`src/rtl/fbuf_port_arbiter.sv`:
```
// fbuf_port_arbiter
// Shares the single frame-buffer BRAM port between the VGA reader, the camera
// pixel writer and the processing ALU. VGA has fixed top priority, camera and
// ALU alternate round-robin, and a starvation counter lets the camera preempt
// VGA so that incoming pixels are never dropped.
module fbuf_port_arbiter #(
  parameter int AW     = 19,
  parameter int DW     = 12,
  parameter int RD_LAT = 1,
  parameter int STARVE = 8
) (
  input  logic          sys_clk,
  input  logic          rst,

  input  logic          vga_req,
  input  logic [AW-1:0] vga_addr,
  output logic          vga_gnt,
  output logic          vga_rvalid,
  output logic [DW-1:0] vga_rdata,

  input  logic          cam_req,
  input  logic [AW-1:0] cam_addr,
  input  logic [DW-1:0] cam_wdata,
  output logic          cam_gnt,

  input  logic          alu_req,
  input  logic          alu_we,
  input  logic [AW-1:0] alu_addr,
  input  logic [DW-1:0] alu_wdata,
  output logic          alu_gnt,
  output logic          alu_rvalid,
  output logic [DW-1:0] alu_rdata,

  output logic          mem_en,
  output logic          mem_we,
  output logic [AW-1:0] mem_addr,
  output logic [DW-1:0] mem_wdata,
  input  logic [DW-1:0] mem_rdata,

  output logic          cam_starved
);

  // Owner of a read travelling through the RAM latency pipeline.
  typedef enum logic [1:0] {
    TAG_NONE = 2'd0,
    TAG_VGA  = 2'd1,
    TAG_ALU  = 2'd2
  } tag_t;

  // The wait counter is 8 bits wide because STARVE may be as large as 255.
  localparam logic [7:0] STARVE_CNT = 8'(STARVE);

  logic [7:0] wait_cnt;
  logic       starve_hit;
  logic       rr_alu_last;
  tag_t       new_tag;
  tag_t       tag_pipe [0:RD_LAT];

  assign starve_hit = (wait_cnt == STARVE_CNT);

  // Grant selection: starved camera, then VGA, then camera/ALU round-robin.
  // Grants are forced low while reset is held.
  always_comb begin
    vga_gnt = 1'b0;
    cam_gnt = 1'b0;
    alu_gnt = 1'b0;
    if (!rst) begin
      if (cam_req && starve_hit) begin
        cam_gnt = 1'b1;
      end else if (vga_req) begin
        vga_gnt = 1'b1;
      end else if (cam_req && alu_req) begin
        if (rr_alu_last) begin
          cam_gnt = 1'b1;
        end else begin
          alu_gnt = 1'b1;
        end
      end else if (cam_req) begin
        cam_gnt = 1'b1;
      end else if (alu_req) begin
        alu_gnt = 1'b1;
      end
    end
  end

  // Tag for the command being issued this cycle; writes carry no tag.
  always_comb begin
    new_tag = TAG_NONE;
    if (vga_gnt) begin
      new_tag = TAG_VGA;
    end else if (alu_gnt && !alu_we) begin
      new_tag = TAG_ALU;
    end
  end

  // Round-robin pointer: remembers whether the ALU or the camera won last.
  // Reset as "ALU won last" so the camera takes the first tie.
  always_ff @(posedge sys_clk or posedge rst) begin
    if (rst) begin
      rr_alu_last <= 1'b1;
    end else if (cam_gnt) begin
      rr_alu_last <= 1'b0;
    end else if (alu_gnt) begin
      rr_alu_last <= 1'b1;
    end
  end

  // Starvation guard: count denied camera cycles, saturate at the threshold,
  // and latch the sticky flag on the edge where the threshold is reached.
  always_ff @(posedge sys_clk or posedge rst) begin
    if (rst) begin
      wait_cnt    <= '0;
      cam_starved <= 1'b0;
    end else if (cam_gnt) begin
      wait_cnt <= '0;
    end else if (cam_req && !starve_hit) begin
      wait_cnt <= wait_cnt + 8'd1;
      if (wait_cnt + 8'd1 == STARVE_CNT) begin
        cam_starved <= 1'b1;
      end
    end
  end

  // Memory command register: the winner's command is driven to the RAM in
  // the cycle after its grant. Address/data hold when the port is idle.
  always_ff @(posedge sys_clk or posedge rst) begin
    if (rst) begin
      mem_en    <= 1'b0;
      mem_we    <= 1'b0;
      mem_addr  <= '0;
      mem_wdata <= '0;
    end else begin
      mem_en <= vga_gnt | cam_gnt | alu_gnt;
      mem_we <= cam_gnt | (alu_gnt & alu_we);
      if (cam_gnt) begin
        mem_addr  <= cam_addr;
        mem_wdata <= cam_wdata;
      end else if (vga_gnt) begin
        mem_addr  <= vga_addr;
      end else if (alu_gnt) begin
        mem_addr  <= alu_addr;
        mem_wdata <= alu_wdata;
      end
    end
  end

  // Tag shift register: stage k holds the owner of the read whose command
  // entered the RAM k cycles ago, so stage RD_LAT lines up with mem_rdata.
  always_ff @(posedge sys_clk or posedge rst) begin
    if (rst) begin
      for (int i = 0; i <= RD_LAT; i++) begin
        tag_pipe[i] <= TAG_NONE;
      end
    end else begin
      tag_pipe[0] <= new_tag;
      for (int i = 1; i <= RD_LAT; i++) begin
        tag_pipe[i] <= tag_pipe[i-1];
      end
    end
  end

  // Read return: capture RAM data for the owning requester and pulse its
  // rvalid for one cycle; rdata holds between returns.
  always_ff @(posedge sys_clk or posedge rst) begin
    if (rst) begin
      vga_rvalid <= 1'b0;
      vga_rdata  <= '0;
      alu_rvalid <= 1'b0;
      alu_rdata  <= '0;
    end else begin
      vga_rvalid <= (tag_pipe[RD_LAT] == TAG_VGA);
      alu_rvalid <= (tag_pipe[RD_LAT] == TAG_ALU);
      if (tag_pipe[RD_LAT] == TAG_VGA) begin
        vga_rdata <= mem_rdata;
      end
      if (tag_pipe[RD_LAT] == TAG_ALU) begin
        alu_rdata <= mem_rdata;
      end
    end
  end

endmodule

```
`config.mk`:
```
export PLATFORM = asap7
export DESIGN_NAME = fbuf_port_arbiter
export DESIGN_NICKNAME = d
export VERILOG_FILES = /design/src/rtl/fbuf_port_arbiter.sv
export SDC_FILE = /design/constraint.sdc
export NUM_CORES = 1
export LEC_CHECK = 0
export BUFFER_PORTS_ARGS = -buffer_cell BUFx4_ASAP7_75t_R
export CAP_MARGIN = 15
export CELL_PAD_IN_SITES_DETAIL_PLACEMENT = 1
export CELL_PAD_IN_SITES_GLOBAL_PLACEMENT = 1
export CORE_MARGIN = 1
export CORE_UTILIZATION = 26
export CORNER = BC
export CTS_CLUSTER_DIAMETER = 30
export CTS_CLUSTER_SIZE = 16
export DETAILED_ROUTE_END_ITERATION = 10
export PLACE_DENSITY_LB_ADDON = 0.1
export SYNTH_ARGS = -nofsm -noshare
export SYNTH_HDL_FRONTEND = slang
export SYNTH_SLANG_ARGS = --single-unit
```
`constraint.sdc`:
```
# times in ps, capacitances in fF
create_clock -name sys_clk -period 373 [get_ports sys_clk]
set_input_delay 37.3 -clock sys_clk [delete_from_list [all_inputs] [get_ports sys_clk]]
set_output_delay 37.3 -clock sys_clk [all_outputs]
set_load 0.5 [all_outputs]
```
==> results of run 1 <==
[metal layers]
| layer | share of wire [%] | routed length (um) | global-route usage (%) | vias to the layer above |
|---|---|---|---|---|
| M1 | - | - | - | 1643 |
| M2 | 41 | 613 | 15.0 | 2384 |
| M3 | 44 | 649 | 12.4 | 265 |
| M4 | 9.1 | 136 | 2.87 | 95 |
| M5 | 6.1 | 91 | 3.09 | 0 |
| M6 | 0 | 0 | 0 | 0 |
| M7 | 0 | 0 | 0 | - |
[sequential cells by signal, indices dropped and copies added, names as in the netlist]
signal	cells
rr_alu_last	1
vga_rvalid	1
alu_rvalid	1
wait_cnt	8
cam_starved	1
mem_addr	19
tag_pipe	4
mem_wdata	12
vga_rdata	12
alu_rdata	12
mem_en	1
mem_we	1
[final cells by class]
type / count / area (um^2) / area share, %
inverter: 93 / 4.08 / 5.24
tie: 73 / 3.19 / 4.10
multi-input combinational: 193 / 21.2 / 27.3
timing repair buffer: 166 / 16.9 / 21.7
clock inverter: 4 / 0.306 / 0.393
sequential: 73 / 27.7 / 35.5
clock buffer: 12 / 1.40 / 1.80
tap: 106 / 3.09 / 3.97
[worst max-delay path, cell delays in order, from the launching register on]
cell,delay (ps)
DFFASRHQNx1,53
AND4x1,32
AND5x1,31
BUFx3,31
OR2x2,44
INVx1,14
BUFx4,21
[synth_stat cells]
| cell | instances |
|---|---|
| OAI21x1 | 42 |
| BUFx6f | 3 |
| OA21x2 | 27 |
| OAI22x1 | 19 |
| AND5x1 | 1 |
| DFFASRHQNx1 | 73 |
| INVx1 | 93 |
| BUFx4f | 1 |
| BUFx12f | 1 |
| AO221x2 | 7 |
| AO221x1 | 5 |
| BUFx3 | 2 |
| OR3x1 | 6 |
| AND3x1 | 6 |
| AND4x2 | 1 |
| AND2x2 | 18 |
| NOR2x1 | 1 |
| AND4x1 | 1 |
| AO21x1 | 25 |
| AOI21x1 | 1 |
| BUFx2 | 17 |
| OA211x2 | 19 |
| TIEHIx1 | 1 |
| XOR2x2 | 2 |
| OR2x2 | 3 |
| NAND2x1 | 8 |
| OR5x1 | 1 |
[stage by stage]
stage / setup WS (ps) / utilization [%]
detailed placement: 106 / 36.7
floorplan: 19.9 / -
finish: 61.2 / 37.5
CTS: 54.6 / 37.5
global route: 44.1 / 37.5
global placement: 106 / 36.7
[power groups by stage]
stage	sequential (mW)	combinational (mW)	clock [mW]
finish	0.387	0.380	0.207
global route	0.391	0.402	0.221
CTS	0.388	0.386	0.211
detailed placement	0.395	0.384	0
global placement	0.395	0.383	0
floorplan	0.390	0.226	0
[kinds of logic (layout without fill, tap and decap cells)]
group	Yosys count	in the layout	synth area share, %
simple gates	46	46	7.47
buf+inv	117	275	11.4
compound gates	145	145	30.4
flops	73	73	50.1
xor+xnor	2	2	0.580
other cells	1	73	0.0792
[path summary, 6_finish.rpt]
path,start,end,slack [ps]
worst max-delay path,wait_cnt[6],vga_gnt,61
worst min-delay path,alu_we,mem_we,7
worst max register to register,wait_cnt[6],mem_addr[13],110
worst min register to register,tag_pipe[3],tag_pipe[1],31
max in group asynchronous,rst,tag_pipe[3],262
min in group asynchronous,rst,wait_cnt[6],12
==> flow_summary.json, run 1 <==
{
  "syn_area_per_cell_um2": 0.144,
  "ioPinCount": 162,
  "route.detailed.drc": 0,
  "drv_slew": 0,
  "final_hold_viol_count": 0,
  "holdBufCountCts": 0,
  "insertion_delay_ps": 48,
  "htree_num_levels": 3,
  "dpl.hpwl_mm": 1.11,
  "yosys-top-cells-area": "DFFASRHQNx1 50%, OAI21x1 8.9%, INVx1 7.4%",
  "cts_buffers": 9,
  "fp-row-count": 53,
  "skew_ps": 2.91,
  "cts_tree": "done",
  "p_comb_share_pct": 39.0,
  "overflow": 0,
  "seqPwrFrac_pct": 39.7,
  "holdPathStages": 2,
  "core-area_um2": 208,
  "yosysUniqueCellTypes": 27,
  "max_slew_margin_pct": 64.5,
  "diodes": 0,
  "yosysTopAreaCell": "DFFASRHQNx1",
  "ys_warn_count": 1,
  "final_common_cell": "BUFx4",
  "p_per_area_nw_per_um2": 12500,
  "fin_crit_sh_pct": 83.6,
  "drive_above_1_share_pct": 42.3,
  "via_count": 4387,
  "ys_seq_elements": 73,
  "reg2reg_depth": 6,
  "grt_pass1_wl_mm": 2.37,
  "clock-sinks": 73,
  "p_sw_mw": 0.295,
  "status": "complete, no violations",
  "start_kind": "flip-flop",
  "die_area_um2": 275,
  "initial_utilization_pct": 26.6,
  "dp_cells": 704,
  "crit_arrival_ps": 275,
  "fin_area_um2": 77.9,
  "critical_path_class": "flip-flop to output port",
  "clock_path_buffers": 2,
  "postCtsSetupRepairBufs": 0,
  "cts_root_buf": "BUFx4",
  "final_cell_count_no_fill": 720,
  "cap_violations": 0,
  "tightest_slew_ps": 114,
  "internal-power_mw": 0.679,
  "synthToLayoutAreaGrowth_pct": 41.0,
  "place_area_um2": 76.2,
  "drtPass1Iterations": 4,
  "fin_tns_setup_ps": 0,
  "endpoint_kind": "output port",
  "cts_resized": 0,
  "worst_hold_slack_ps": 6.99,
  "power_mw": 0.975,
  "hp-class": "input port to flip-flop",
  "finish.net_count": 708,
  "grt_pass1_vias": 4526,
  "leakagePower_nw": 36.1,
  "post-route-min-period_ps": 312,
  "gp_congestion": 0.547,
  "synth_cells": 384,
  "drtIter0Drc": 140,
  "synth_top_area_share_pct": 50.1,
  "layout_common_cells": "170 x BUFx4, 92 x INVx1, 73 x DFFASRHQNx1, 73 x TIEHIx1, 42 x OAI21x1",
  "finalSetupViolCount": 0,
  "viasPerCell": 6.09,
  "fill_cells": 1271,
  "irDropWorstVdd_v": 0.00206,
  "totalWireLength_mm": 1.49,
  "fp.dieW_um": 16.6,
  "synth_area_um2": 55.3,
  "grt_max_degree": 49,
  "ys_seq_area_share_pct": 50.1,
  "wl_per_cell_um": 2.07,
  "clk_pin_slew_worst_paths_ps": 18,
  "io_buffers": 161,
  "rsz0062_at_grt": "false",
  "path_max_fanout": 20,
  "clkPwrFrac_pct": 21.2,
  "required_ps": 336,
  "p_sw_share_pct": 30.3,
  "die_h_um": 16.6,
  "postRouteAntennaNets": 0,
  "max_freq_mhz": 3210,
  "grt_usage_pct": 6.75
}
Power figures use the tool's default switching activity.
==> run 2, diff against run 1 <==
--- a/config.mk
+++ b/config.mk
@@ -5,6 +5,7 @@
 export SDC_FILE = /design/constraint.sdc
 export NUM_CORES = 1
 export LEC_CHECK = 0
+export ABC_AREA = 1
 export BUFFER_PORTS_ARGS = -buffer_cell BUFx4_ASAP7_75t_R
 export CAP_MARGIN = 15
 export CELL_PAD_IN_SITES_DETAIL_PLACEMENT = 1
==> constraint.sdc (replaced) <==
# times in ps, capacitances in fF
create_clock -name sys_clk -period 250 [get_ports sys_clk]
set_input_delay 25 -clock sys_clk [delete_from_list [all_inputs] [get_ports sys_clk]]
set_output_delay 25 -clock sys_clk [all_outputs]
set_load 0.5 [all_outputs]
==> run 2 against run 1 <==
  * Via count rose by 9.8%
  * Routed wire length rose by 12%
  * Power up 85%
  * Worst setup slack worse by 52 ps
  * Die area up 11%
  * Sequential power is 67% higher
  * Largest cell class is now multi-input gates
  * Largest power group is now combinational cells
  * Highest routed layer unchanged
==> flow_summary.json, run 2 <==
{
  "internal-power_mw": 1.18,
  "seqCellArea_um2": 27.7,
  "start_kind": "flip-flop",
  "clock_path_buffers": 2,
  "cts_tree": "done",
  "p_sw_mw": 0.619,
  "leakagePower_nw": 46.2,
  "holdPathStages": 4,
  "max_slew_margin_pct": 55.8,
  "yosysUniqueCellTypes": 26,
  "hp-start": "alu_wdata[9]",
  "grt_pass1_wl_mm": 2.64,
  "fin_area_um2": 90.6,
  "status": "complete, no violations",
  "dp_cells": 791,
  "route.detailed.drc": 0,
  "crit_slowest_cell": "DFFASRHQNx1",
  "grt_pass1_vias": 5169,
  "core-area_um2": 238,
  "path_common_cell": "NOR2x2",
  "fp-row-count": 57,
  "async_flop_share_pct": 100,
  "syn_area_per_cell_um2": 0.136,
  "path_cells": "NAND2x2 -> NOR2x2 -> NAND3x2 -> INVx2 -> NOR2x2 -> BUFx6f -> BUFx4",
  "skew_ps": 2.55,
  "synth_area_um2": 62.3,
  "hold_end": "mem_wdata[9]",
  "fill_cells": 1495,
  "synth_top_flop_cell": "DFFASRHQNx1",
  "drv_slew": 0,
  "endpoint_kind": "output port",
  "synth_cells": 457,
  "die_area_um2": 306,
  "multi_input_area_um2": 28.2,
  "timing.rr.start": "wait_cnt[1]",
  "clock-sinks": 73,
  "drtIter0Drc": 86,
  "fin_crit_sh_pct": 96.5,
  "place_area_um2": 84.2,
  "rsz0062_at_grt": "true",
  "gp_congestion": 0.521,
  "diodes": 0,
  "critical_path_class": "flip-flop to output port",
  "hp-class": "input port to flip-flop",
  "worst_hold_slack_ps": 3.21,
  "p_per_area_nw_per_um2": 19900,
  "synthToLayoutAreaGrowth_pct": 45.4,
  "max_freq_mhz": 4150,
  "required_ps": 225,
  "grt_max_degree": 58,
  "ioPinCount": 162,
  "drtPass1Iterations": 3,
  "p_comb_share_pct": 44.8,
  "seqPwrFrac_pct": 36.0,
  "final_hold_viol_count": 0,
  "reg2reg_to": "mem_addr[1]",
  "synth.most_common_cell": "INVx1",
  "fin_tns_setup_ps": 0,
  "fp.dieW_um": 17.5,
  "ys_seq_elements": 73,
  "initial_utilization_pct": 26.2,
  "r2r_setup_slack_ps": 30,
  "fin_util_pct": 38.1,
  "yosysTopAreaCell": "DFFASRHQNx1",
  "via_count": 4819,
  "dpl.hpwl_mm": 1.24,
  "overflow": 0,
  "totalWireLength_mm": 1.66,
  "clkPwrFrac_pct": 19.1,
  "cts_buffers": 9,
  "crit_arrival_ps": 216,
  "regMostFlops": "mem_addr",
  "finish.net_count": 841,
  "post-route-min-period_ps": 241,
  "p_sw_share_pct": 34.4,
  "viasPerCell": 5.60,
  "postRouteAntennaNets": 0,
  "clk_pin_slew_worst_paths_ps": 18,
  "cap_violations": 0,
  "insertion_delay_ps": 48,
  "htree_num_levels": 3,
  "tightest_slew_ps": 142,
  "synth_top_area_share_pct": 44.4,
  "final_common_cell": "BUFx4",
  "irDropWorstVdd_v": 0.00423,
  "final_cell_count_no_fill": 861,
  "ys_top_cells_by_count": "94 x INVx1, 73 x DFFASRHQNx1, 55 x OAI21x1, 52 x NAND2x1, 49 x NOR2x1",
  "cts_root_buf": "BUFx4",
  "reg2reg_depth": 9,
  "crit_path_max_incr_delay_ps": 51,
  "layout_common_cells": "172 x BUFx4, 94 x INVx1, 73 x DFFASRHQNx1, 73 x TIEHIx1, 55 x OAI21x1",
  "ys_warn_count": 1,
  "die_h_um": 17.5,
  "drive_above_1_share_pct": 34.8,
  "io_buffers": 161,
  "finalSetupViolCount": 0,
  "largest_reg_flops": 19,
  "grt_usage_pct": 6.87,
  "wl_per_cell_um": 1.93,
  "ys_seq_area_share_pct": 44.4,
  "path_max_fanout": 15,
  "yosys-top-cells-area": "DFFASRHQNx1 44%, OAI21x1 10%, NAND2x1 7.3%"
}
run 2: changes by cell type in the layout (fill, tap and decap cells not counted), sizes merged, moves of 19 or more:
| cell | previous run | this run |
|---|---|---|
| AOI21 | 1 | 22 |
| NAND3 | 0 | 20 |
| OA21 | 27 | 1 |
| BUF | 178 | 240 |
| OA211 | 19 | 0 |
| NAND2 | 8 | 53 |
| NOR2 | 1 | 53 |
run 2: layout make-up:
class	count	share of cell area, %
Timing Repair Buffer	227	24.3
Multi-Input combinational cell	261	31.1
Tie cell	73	3.52
Inverter	97	4.75
Clock inverter	3	0.257
Tap cell	114	3.67
Clock buffer	13	1.92
Sequential cell	73	30.5
run 2: critical path: cells and delay by family (launching register included):
family	cells	cell delay, ps
buffers and inverters	3	51
flip-flops	1	51
AND/OR/NAND/NOR	4	59
run 2: metrics by stage:
| step | worst slack, ps | total power, mW |
|---|---|---|
| after global routing | -1.63 | 1.88 |
| after detailed placement | 22.1 | 1.42 |
| after floorplan | 26.3 | 1.10 |
| final | 8.86 | 1.80 |
| after global placement | 26.8 | 1.42 |
| after CTS | -1.05 | 1.81 |
run 2: how the worst max path moves through the flow:
stage	to	from	slack [ps]
floorplan	mem_addr[10]	rst	26
global placement	mem_addr[5]	wait_cnt[0]	27
detailed placement	mem_addr[18]	wait_cnt[0]	22
CTS	cam_gnt	wait_cnt[0]	-1
global route	alu_gnt	wait_cnt[1]	-2
finish	alu_gnt	wait_cnt[1]	9
run 2: cells by family (layout without fill, tap and decap cells):
family,after synthesis,count (layout),share of synthesized area [%]
simple gates,136,136,22.2
other cells,1,73,0.0702
buf+inv,122,340,10.4
compound gates,123,123,22.4
xor+xnor,2,2,0.515
flops,73,73,44.4
run 2: per-layer routing:
layer  track usage, %  up-vias  wire [um]
M1                  -     1915          -
M2               13.6     2583        593
M3               13.7      238        806
M4               3.26       83        164
M5               3.19        0         97
M6                  0        0          0
M7                  0        -          0
run 2: power groups by stage:
stage               registers (mW)  logic, mW  clock network, mW
finish                       0.648      0.806              0.344
global placement             0.670      0.746                  0
global route                 0.656      0.853              0.368
detailed placement           0.671      0.751                  0
CTS                          0.650      0.806              0.355
floorplan                    0.662      0.441                  0
run 2: repair_timing:
action	in CTS	in global routing
pin swaps	0	2
setup buffers	6	7
cloned	2	0
endpoints found under the hold margin	54	0
hold buffers	39	0
endpoints found under the setup margin	3	3
gates resized for setup	7	1
